===== src/rtl/control_unit.sv =====
// FETCH/EXEC/HALT sequencer for the single-cycle microcontroller datapath.
// Optional retired-instruction counter enabled by CONTROL_UNIT_INSTR_COUNT_EN.
module control_unit #(
    parameter logic [5:0] HALT_OPCODE = 6'b111111
) (
    input  logic        clk,
    input  logic        reset,
    input  logic [5:0]  Opcode,
    input  logic        z,
    input  logic        start,
    output logic        s_inc,
    output logic        s_inm,
    output logic        we3,
    output logic        wez,
    output logic [2:0]  Op,
    output logic        pc_en,
    output logic        halted,
    output logic        illegal,
    output logic [15:0] instr_count
);

    typedef enum logic [1:0] {FETCH, EXEC, HALT} state_t;

    state_t state, state_nxt;

    always_ff @(posedge clk) begin
        if (reset) state <= FETCH;
        else       state <= state_nxt;
    end

    // Outputs are held at their reset values while reset is high, so a
    // start arriving alongside reset in HALT cannot move the PC.
    always_comb begin
        state_nxt = state;
        s_inc     = 1'b1;
        s_inm     = 1'b0;
        we3       = 1'b0;
        wez       = 1'b0;
        Op        = 3'b000;
        pc_en     = 1'b0;
        halted    = 1'b0;
        illegal   = 1'b0;
        if (!reset) begin
            case (state)
                FETCH: state_nxt = EXEC;
                EXEC: begin
                    state_nxt = FETCH;
                    pc_en     = 1'b1;
                    if (Opcode == HALT_OPCODE) begin
                        pc_en     = 1'b0;
                        state_nxt = HALT;
                    end else if (Opcode[5:4] == 2'b00) begin
                        Op  = Opcode[2:0];
                        we3 = 1'b1;
                        wez = 1'b1;
                    end else if (Opcode[5:4] == 2'b01) begin
                        s_inm = 1'b1;
                        we3   = 1'b1;
                    end else begin
                        case (Opcode)
                            6'b100000: s_inc = 1'b0;
                            6'b100001: s_inc = ~z;
                            6'b100010: s_inc = z;
                            default:   illegal = 1'b1;
                        endcase
                    end
                end
                HALT: begin
                    halted = 1'b1;
                    if (start) begin
                        pc_en     = 1'b1;
                        state_nxt = FETCH;
                    end
                end
                default: state_nxt = FETCH;
            endcase
        end
    end

`ifdef CONTROL_UNIT_INSTR_COUNT_EN
    logic [15:0] cnt;

    // pc_en in EXEC marks a retired instruction; halt never sets it there.
    always_ff @(posedge clk) begin
        if (reset)
            cnt <= 16'h0000;
        else if (state == EXEC && pc_en && cnt != 16'hFFFF)
            cnt <= cnt + 16'd1;
    end

    assign instr_count = cnt;
`else
    assign instr_count = 16'h0000;
`endif

endmodule


===== config.mk =====
export PLATFORM = asap7
export DESIGN_NAME = control_unit
export DESIGN_NICKNAME = d
export VERILOG_FILES = /design/src/rtl/control_unit.sv
export SDC_FILE = /design/constraint.sdc
export NUM_CORES = 1
export LEC_CHECK = 0
export BUFFER_PORTS_ARGS = -buffer_cell BUFx4_ASAP7_75t_R
export CAP_MARGIN = 20
export CORE_AREA = 3 3 7.1 7.3
export CORNER = TC
export DETAILED_ROUTE_END_ITERATION = 6
export DIE_AREA = 0 0 10.1 10.3
export PLACE_DENSITY = 0.73
export SETUP_SLACK_MARGIN = 2.0
export SLEW_MARGIN = 10
export SYNTH_ARGS = -nofsm -noshare
export SYNTH_HDL_FRONTEND = slang
export SYNTH_SLANG_ARGS = --single-unit

===== constraint.sdc =====
# times in ps, capacitances in fF
create_clock -name clk -period 200 [get_ports clk]
set_input_delay 40 -clock clk [delete_from_list [all_inputs] [get_ports clk]]
set_output_delay 40 -clock clk [all_outputs]
set_load 2 [all_outputs]

==> flow_summary.toml, run 1 <==
[detailed_routing]
route.vias.total = 425
totalWireLength_um = 181
avgRoutedWirePerCell_um = 1.77
avgViaCountPerCell = 4.17
drt-pass1-iter-count = 2
drc_errors = 0
wl_m4_um = 29
detail_route.wirelength.m2_um = 35
wl_m3_um = 80
number_of_violations_reported_at_the_end_of_detailed_routing_iteration_0 = 1
route.antenna.remaining_nets = 0

[floorplanning]
io-pin-count = 36
die_outline_area_um2 = 104
die_h_um = 10.3
rows = 15
design.core.area_um2 = 16.4
floorplan.die.width_um = 10.1
effective_utilization_at_floorplan_pct = 26.0

[worst_setup_path]
timing.critical_path.to_type = "primary output"
critPathSlowestCell = "DFFHQNx1"
cp.required_ps = 160
buffer_and_inverter_count_on_the_worst_path = 2
setup.worst_path.start_class = "flip-flop"
crit_arrival_ps = 188
timing.reg2reg.setup_slack_ps = 28
critPathMaxFanout = 4
worstSetupStartpoint = "state[0]$_SDFFE_PP0P_"
critical-path-max-stage-delay_ps = 55
timing.rr.start = "state[1]$_SDFFE_PP0P_"
worst-r2r-cell-count = 4
largest_delay_contributor_family_on_the_critical_path = "simple AND/OR/NAND/NOR gates"
r2r_end = "state[1]$_SDFFE_PP0P_"
timing.setup.critical_path_class = "flip-flop to primary output"
timing.critical_path.cells = "INVx2 -> AND5x2 -> AND2x2 -> BUFx6f"

[finish]
design.final.nets = 84
final_layout_size_suffix_gt1_share_pct = 54.2
reg.largest.list = "state x2"
largest_reg_flops = 2
registers.top_by_ff_count = "state"
flow.area_growth_from_synthesis_pct = 81.5
antenna_cells_inserted = 0
final_cell_area_um2 = 7.73

[hold_path]
min_from = "start"
hold_class = "input port to flip-flop"
hold_path_depth = 3
min_delay_worst_endpoint = "state[1]$_SDFFE_PP0P_"

[power_and_ir_drop]
p_per_area_nw_per_um2 = 7470
cellLeakagePower_uw = 0.00798
ir_drop_mv = 1.02
power_uw = 57.7

[synthesis]
syn_area_per_cell_um2 = 0.0925
yosysUniqueCellTypes = 16
synth.area.top_cells = "BUFx2 (27%), DFFHQNx1 (14%), AND2x2 (12%), AND5x2 (6.8%), AND3x1 (6.2%)"
syn-instance-count = 46
yosys_register_bits = 2
synth_area_leader_cell = "BUFx2"
ys_warn_count = 1
synth_sequential_area_ratio_pct = 13.7
synth_top_flop_cell = "DFFHQNx1"
synth_common_cells = "BUFx2 (16), AND2x2 (6), INVx1 (6)"
synthArstFlopShare_pct = 0
netlist_area_um2 = 4.26
post-synth-top-count-cell = "BUFx2"
synthDominantCellAreaShare_pct = 27.4

[sta]
timing_hold_violations_final = 0
transition_time_at_the_pin_with_the_least_slew_margin_ps = 43.4
slew-limit-headroom_pct = 86.4
timing.fmax_mhz = 4400
timing.final.setup_violations = 10
timing_max_transition_violations_final = 0
worst_clock_skew_ps = 0.782
finalSetupTns_ps = -221
period_share_pct = 114
setup_ws_ps = -27.5
fin_crit_ps = 228
rsz0062_at_grt = "yes"

[job]
maxCapViolCount = 0

[clock_tree]
clock-sinks = 2
clock_latency_ps = 33
clkSlewWorstSetupHoldPaths_ps = 7
htree_num_levels = 1
cts_made_buffers = 3
clk_root_buffer_cell = "BUFx2"
tritoncts_clock_tree = "done"
post-cts-setup-buffers = 0
cts_buffer_depth = 2

[status]
violations = "negative setup slack"
status = "finished, violations left"

[grt]
overflow = 0
global_route.usage.total_pct = 2.21
grt_first_pass_wirelength_um = 268
grt_max_degree = 6
vias_in_the_first_global_route = 496

[placement]
post-dp-hpwl_um = 176
numPortBuffers = 19
dpl-instance-area_um2 = 7.00
place.gp.congestion = 0.434
-- area by class of cell --
type / count / area [um2]
clock buffer: 3 / 0.219
fill: 103 / 8.68
inverter: 7 / 0.335
multi-input combinational: 20 / 2.33
sequential: 2 / 0.583
tap: 30 / 0.875
tie: 16 / 0.700
timing repair buffer: 24 / 2.68
-- through the flow --
stage,util [%],instances,hold WS [ps],setup WS (ps)
6_report,47.1,102,41.7,-27.5
5_1_grt,47.1,102,41.2,-32.3
4_1_cts,46.8,102,41.5,-26.9
3_5_place_dp,42.7,99,67.9,-20.3
3_3_place_gp,42.7,99,66.9,-20.2
2_1_floorplan,-,61,50.9,12.2
-- cell usage in the layout, fill, tap and decap left out --
cell type  instances
AND2x2             5
AND2x4             1
AND3x1             2
AND3x2             1
AND3x4             1
AND4x1             2
AND5x2             1
AO21x1             1
AO22x2             1
AO32x1             1
BUFx2              3
BUFx3              5
BUFx4             10
BUFx4f             3
BUFx6f             6
DFFHQNx1           2
INVx1              5
INVx2              2
NAND2x1            1
OR4x1              1
OR5x1              2
TIELOx1           16
-- cell families after synthesis --
kind of cell           after synthesis  synth area share [%]
buffers and inverters               23                  34.9
AND/OR/NAND/NOR                     17                  42.5
AO/OA/AOI/OAI                        3                  7.88
flip-flops                           2                  13.7
other                                1                  1.03
-- per-layer routing --
| layer | track usage [%] | vias up | share of wire, % |
|---|---|---|---|
| M1 | - | 175 | - |
| M4 | 2.28 | 27 | 16 |
| M7 | 0 | - | 0 |
| M3 | 4.03 | 41 | 44 |
| M5 | 2.58 | 0 | 19 |
| M2 | 2.24 | 182 | 19 |
| M6 | 0 | 0 | 0 |
-- repair_timing --
action                                  4_1_cts  5_1_grt
gates resized for setup                      19        1
pin swaps                                     8        4
endpoints found under the setup margin       10       10
hold buffers                                  0        0
-- report_power, final --
| group | switching (uW) | internal, uW |
|---|---|---|
| logic | 11.8 | 11.6 |
| registers | 0.365 | 12.4 |
| clock network | 6.63 | 14.9 |
| total | 18.8 | 38.9 |
-- worst max path at each step --
stage | endpoint | slack, ps | cells after the start
after detailed placement | s_inc | -20 | 5
after global placement | s_inc | -20 | 5
final | Op[0] | -28 | 4
after floorplan | illegal | 12 | 3
after global routing | Op[0] | -32 | 4
after CTS | pc_en | -27 | 4
-- worst register-to-register path, delay by kind of cell, from the launching register on --
family	cells	stage delay [ps]
AOI/OAI and AO/OA	1	26
buffers and inverters	2	38
DFF	1	62
and+or+nand+nor	1	31
No activity file was read; power rests on OpenSTA's default activity.
==> inputs of run 2 (changes only) <==
--- a/config.mk
+++ b/config.mk
@@ -5,7 +5,7 @@
 export SDC_FILE = /design/constraint.sdc
 export NUM_CORES = 1
 export LEC_CHECK = 0
-export BUFFER_PORTS_ARGS = -buffer_cell BUFx4_ASAP7_75t_R
+export BUFFER_PORTS_ARGS = -buffer_cell BUFx2_ASAP7_75t_R
 export CAP_MARGIN = 20
 export CORE_AREA = 3 3 7.1 7.3
 export CORNER = TC
==> run 2 against run 1 <==
The flow still finishes with violations (negative setup slack). Design area down 5.3%. Sequential power about the same. Via count up 3.5%. Clock power down 2%.
==> flow_summary.toml, run 2 (synthesis gave the netlist of run 1 again) <==
[finish]
largest_reg_flops = 2
mostFrequentLayoutCells = "TIELOx1 (16), BUFx2 (12), BUFx3 (9), INVx1 (5), BUFx6f (5)"
final_layout_size_suffix_gt1_share_pct = 52.1
flow.area_growth_from_synthesis_pct = 71.9
mostFrequentLayoutCell = "TIELOx1"
design.final.nets = 83
registers.top_by_ff_count = "state"
antenna_cells_inserted = 0
reg.largest.list = "state x2"

[job]
maxCapViolCount = 0

[clock_tree]
cts_made_buffers = 3
hold_bufs_at_cts = 0
htree_num_levels = 1
clock-sinks = 2
cts_buffer_depth = 2
clkSlewWorstSetupHoldPaths_ps = 7
tritoncts_clock_tree = "done"
clk_root_buffer_cell = "BUFx2"
clock_latency_ps = 33

[worst_setup_path]
crit_arrival_ps = 187
cp.required_ps = 160
timing.setup.critical_path_class = "flip-flop to primary output"
timing.critical_path.to_type = "primary output"
timing.reg2reg.setup_slack_ps = 30
r2r_end = "state[1]$_SDFFE_PP0P_"
critPathMaxFanout = 4
worst-r2r-cell-count = 4
timing.rr.start = "state[1]$_SDFFE_PP0P_"
setup.worst_path.start_class = "flip-flop"

[floorplanning]
die_h_um = 10.3
effective_utilization_at_floorplan_pct = 26.0
die_outline_area_um2 = 104
rows = 15
io-pin-count = 36
design.core.area_um2 = 16.4
floorplan.die.width_um = 10.1

[hold_path]
hold_class = "input port to flip-flop"
hold_path_depth = 3
min_from = "start"
min_delay_worst_endpoint = "state[1]$_SDFFE_PP0P_"

[detailed_routing]
number_of_violations_reported_at_the_end_of_detailed_routing_iteration_0 = 0
drc_errors = 0
drt-pass1-iter-count = 1
avgRoutedWirePerCell_um = 1.85
totalWireLength_um = 187
route.antenna.remaining_nets = 0
avgViaCountPerCell = 4.36
route.vias.total = 440

[sta]
transition_time_at_the_pin_with_the_least_slew_margin_ps = 42.1
timing.hold.ws_ps = 35.7
timing_max_transition_violations_final = 0
timing.final.setup_violations = 10
rsz0062_at_grt = "yes"
period_share_pct = 113
setup_ws_ps = -26.9
timing_hold_violations_final = 0
worst_clock_skew_ps = 0.838
timing.fmax_mhz = 4410
slew-limit-headroom_pct = 86.8
fin_crit_ps = 227

[grt]
grt_first_pass_wirelength_um = 260
vias_in_the_first_global_route = 469
overflow = 0
global_route.usage.total_pct = 2.17
grt_max_degree = 6

[power_and_ir_drop]
cellLeakagePower_uw = 0.00724
seq_power_share_pct = 23.2
p_per_area_nw_per_um2 = 7520
p_clk_share_pct = 38.5
ir_drop_mv = 1.31
power_switching_uw = 18.5
switching_share_pct = 33.6
internal_power_uw = 36.5
combPwrFrac_pct = 38.2

[status]
violations = "negative setup slack"
status = "finished, violations left"

[placement]
post-place-ws_ps = -10.8
post-dp-hpwl_um = 171
numPortBuffers = 19
place.gp.congestion = 0.432
==> run 2: through the flow <==
| stage | TNS, ps | power (uW) | area, um2 | util, % | instances |
|---|---|---|---|---|---|
| 3_5_place_dp | -48.2 | 31.3 | 6.27 | 38.2 | 97 |
| 4_1_cts | -196 | 54.8 | 7.14 | 43.6 | 101 |
| 5_1_grt | -252 | 58.0 | 7.32 | 44.6 | 101 |
| 2_1_floorplan | 0 | 28.6 | 4.91 | - | 61 |
| 3_3_place_gp | -44.5 | 31.2 | 6.27 | 38.2 | 97 |
| 6_report | -194 | 55.0 | 7.32 | 44.6 | 101 |
==> run 2: repair_timing <==
action | CTS | global route
setup buffers | 1 | 0
pin swaps | 5 | 5
endpoints found under the setup margin | 10 | 10
gates resized for setup | 18 | 3
==> run 2: area by class of cell <==
type | instances | area (um2)
Sequential cell | 2 | 0.583
Inverter | 7 | 0.335
Timing Repair Buffer | 23 | 2.17
Clock buffer | 3 | 0.219
Fill cell | 104 | 9.08
Multi-Input combinational cell | 20 | 2.43
Tap cell | 30 | 0.875
Tie cell | 16 | 0.700
==> run 2: worst max path at each step <==
stage | slack [ps] | endpoint | depth (start not counted) | from
2_1_floorplan | 12 | illegal | 3 | state[0]$_SDFFE_PP0P_
3_3_place_gp | -11 | s_inc | 5 | Opcode[5]
4_1_cts | -27 | pc_en | 4 | state[1]$_SDFFE_PP0P_
5_1_grt | -33 | pc_en | 4 | state[1]$_SDFFE_PP0P_
3_5_place_dp | -11 | s_inc | 5 | Opcode[5]
6_report | -27 | Op[0] | 3 | state[1]$_SDFFE_PP0P_
==> run 2: critical path, stage by stage, from the launching register on <==
cell and delay (ps):
DFFHQNx1 63, AND5x2 49, AND2x2 26, BUFx6f 16
==> run 2: per-layer routing <==
metal	vias to the layer above	GRT usage [%]	wire length, um
M3	44	3.43	74
M2	193	2.21	36
M6	0	0	0
M7	-	0	0
M1	173	-	-
M4	28	2.36	30
M5	2	3.15	44
==> run 2: power groups by stage <==
stage / sequential (uW) / combinational (uW) / clock [uW]
floorplan: 13.0 / 15.5 / 0
global placement: 12.8 / 18.3 / 0
detailed placement: 12.9 / 18.4 / 0
CTS: 12.8 / 20.2 / 21.8
global route: 12.8 / 22.6 / 22.6
finish: 12.8 / 21.0 / 21.2
==> inputs of run 3 (changes only) <==
==> constraint.sdc (replaced) <==
# times in ps, capacitances in fF
create_clock -name clk -period 290 [get_ports clk]
set_input_delay 58 -clock clk [delete_from_list [all_inputs] [get_ports clk]]
set_output_delay 58 -clock clk [all_outputs]
set_load 2 [all_outputs]
==> run 3 against run 2 <==
The flow now finishes without violations. Die area unchanged. Sequential power fell by 31%. Count of clock-buffer cells in the layout is the same. Global-route usage fell by 0.12 points. Design area decreased by 15%. Clock power down 28%. Power is 35% lower. Flip-flop and latch count did not move. Routed wire length fell by 4.3%. First-iteration DRC count up 4. Critical endpoint is now illegal.
==> flow_summary.toml, run 3 (synthesis gave the netlist of run 1 again) <==
[power_and_ir_drop]
cellLeakagePower_uw = 0.00461
ir_drop_mv = 0.673
switching_share_pct = 35.1
combPwrFrac_pct = 33.0
power_uw = 35.9
seq_power_share_pct = 24.8
power_switching_uw = 12.6
p_per_area_nw_per_um2 = 5760
internal_power_uw = 23.3
p_clk_share_pct = 42.3

[clock_tree]
htree_num_levels = 1
post-cts-setup-buffers = 0
post_cts_resize_count = 0
clkSlewWorstSetupHoldPaths_ps = 7
hold_bufs_at_cts = 0
clk_root_buffer_cell = "BUFx2"
clock_latency_ps = 33
tritoncts_clock_tree = "done"
cts_buffer_depth = 2
clock-sinks = 2
cts_made_buffers = 3

[worst_setup_path]
timing.critical_path.cells = "INVx1 -> AND3x1 -> AND4x1 -> BUFx2"
largest_delay_contributor_family_on_the_critical_path = "simple AND/OR/NAND/NOR gates"
worstSetupStartpoint = "state[0]$_SDFFE_PP0P_"
timing.critical_path.to_type = "primary output"
critical-path-max-stage-delay_ps = 58
setup.worst_path.start_class = "flip-flop"
buffer_and_inverter_count_on_the_worst_path = 2
critPathSlowestCell = "DFFHQNx1"
timing.setup.critical_path_class = "flip-flop to primary output"
timing.rr.start = "state[0]$_SDFFE_PP0P_"
critPathMaxFanout = 5
crit_arrival_ps = 206
cp.required_ps = 232

[floorplanning]
io-pin-count = 36
design.core.area_um2 = 16.4
die_outline_area_um2 = 104
rows = 15
die_h_um = 10.3
floorplan.die.width_um = 10.1
effective_utilization_at_floorplan_pct = 26.0

[detailed_routing]
drc_errors = 0
route.antenna.remaining_nets = 0
drt-pass1-iter-count = 2
avgViaCountPerCell = 4.33
number_of_violations_reported_at_the_end_of_detailed_routing_iteration_0 = 4
avgRoutedWirePerCell_um = 1.85
totalWireLength_um = 179
route.vias.total = 420

[sta]
timing.final.setup_violations = 0
finalSetupTns_ps = 0
worst_clock_skew_ps = 0.838
timing.hold.ws_ps = 52.3
timing_hold_violations_final = 0
rsz0062_at_grt = "no"
slew-limit-headroom_pct = 88.1
timing_max_transition_violations_final = 0
timing.fmax_mhz = 3790
period_share_pct = 91.0
fin_crit_ps = 264
transition_time_at_the_pin_with_the_least_slew_margin_ps = 38.2

[finish]
final_cell_area_um2 = 6.23
final-seq-area_um2 = 0.583
registers.top_by_ff_count = "state"
mostFrequentLayoutCells = "BUFx2 (22), TIELOx1 (16), INVx1 (6), AND2x2 (6), AND3x1 (3)"
mostFrequentLayoutCell = "BUFx2"
final_layout_size_suffix_gt1_share_pct = 46.3
multi_input_comb_area_um2 = 2.14
filler_cell_count = 118
antenna_cells_inserted = 0
reg.largest.list = "state x2"
flow.area_growth_from_synthesis_pct = 46.2
design.final.nets = 79
largest_reg_flops = 2
fin_cells = 97

[placement]
post-dp-hpwl_um = 169
dpl-instance-area_um2 = 6.01
numPortBuffers = 19
placed_cells_incl_taps = 94
place.gp.congestion = 0.432

[hold_path]
min_from = "start"
hold_class = "input port to flip-flop"

[grt]
vias_in_the_first_global_route = 425
overflow = 0
global_route.usage.total_pct = 2.05
grt_max_degree = 6
grt_first_pass_wirelength_um = 240

[job]
maxCapViolCount = 0

[status]
status = "finished clean"
-- run 3: worst paths after layout --
| path | to | slack (ps) | depth (start not counted) |
|---|---|---|---|
| hold reg to reg | state[0]$_SDFFE_PP0P_ | 63 | 1 |
| setup reg to reg | state[1]$_SDFFE_PP0P_ | 128 | 3 |
| hold / removal | state[1]$_SDFFE_PP0P_ | 52 | 3 |
| setup / recovery | illegal | 26 | 4 |
-- run 3: tightest hold or removal path, cell delays in order --
cell,delay [ps]
BUFx2,14
INVx1,6
AO32x1,19
-- run 3: layout make-up --
type                       instances  area share (%)
clock buffer                       3            3.51
tap                               30            14.1
inverter                           7            5.15
multi-input combinational         20            34.4
timing repair buffer              19            22.2
tie                               16            11.2
sequential                         2            9.37
-- run 3: power groups by stage --
| stage | clock network, uW | logic [uW] | registers, uW |
|---|---|---|---|
| floorplan | 0 | 10.7 | 8.98 |
| global placement | 0 | 11.5 | 8.99 |
| detailed placement | 0 | 11.5 | 9.00 |
| CTS | 15.2 | 11.5 | 8.87 |
| global route | 16.4 | 12.7 | 8.89 |
| finish | 15.2 | 11.8 | 8.88 |
-- run 3: stage by stage --
step / util [%] / setup WS, ps
finish: 38.0 / 26.2
global route: 38.0 / 17.5
CTS: 38.0 / 25.5
detailed placement: 36.6 / 39.8
global placement: 36.6 / 38.5
floorplan: - / 82.2
-- run 3: metal layers --
metal / routed length [um] / up-vias / track usage [%]
M7: 0 / - / 0
M6: 0 / 0 / 0
M5: 42 / 0 / 3.04
M4: 25 / 29 / 1.89
M3: 73 / 42 / 3.46
M2: 37 / 184 / 2.07
M1: - / 165 / -
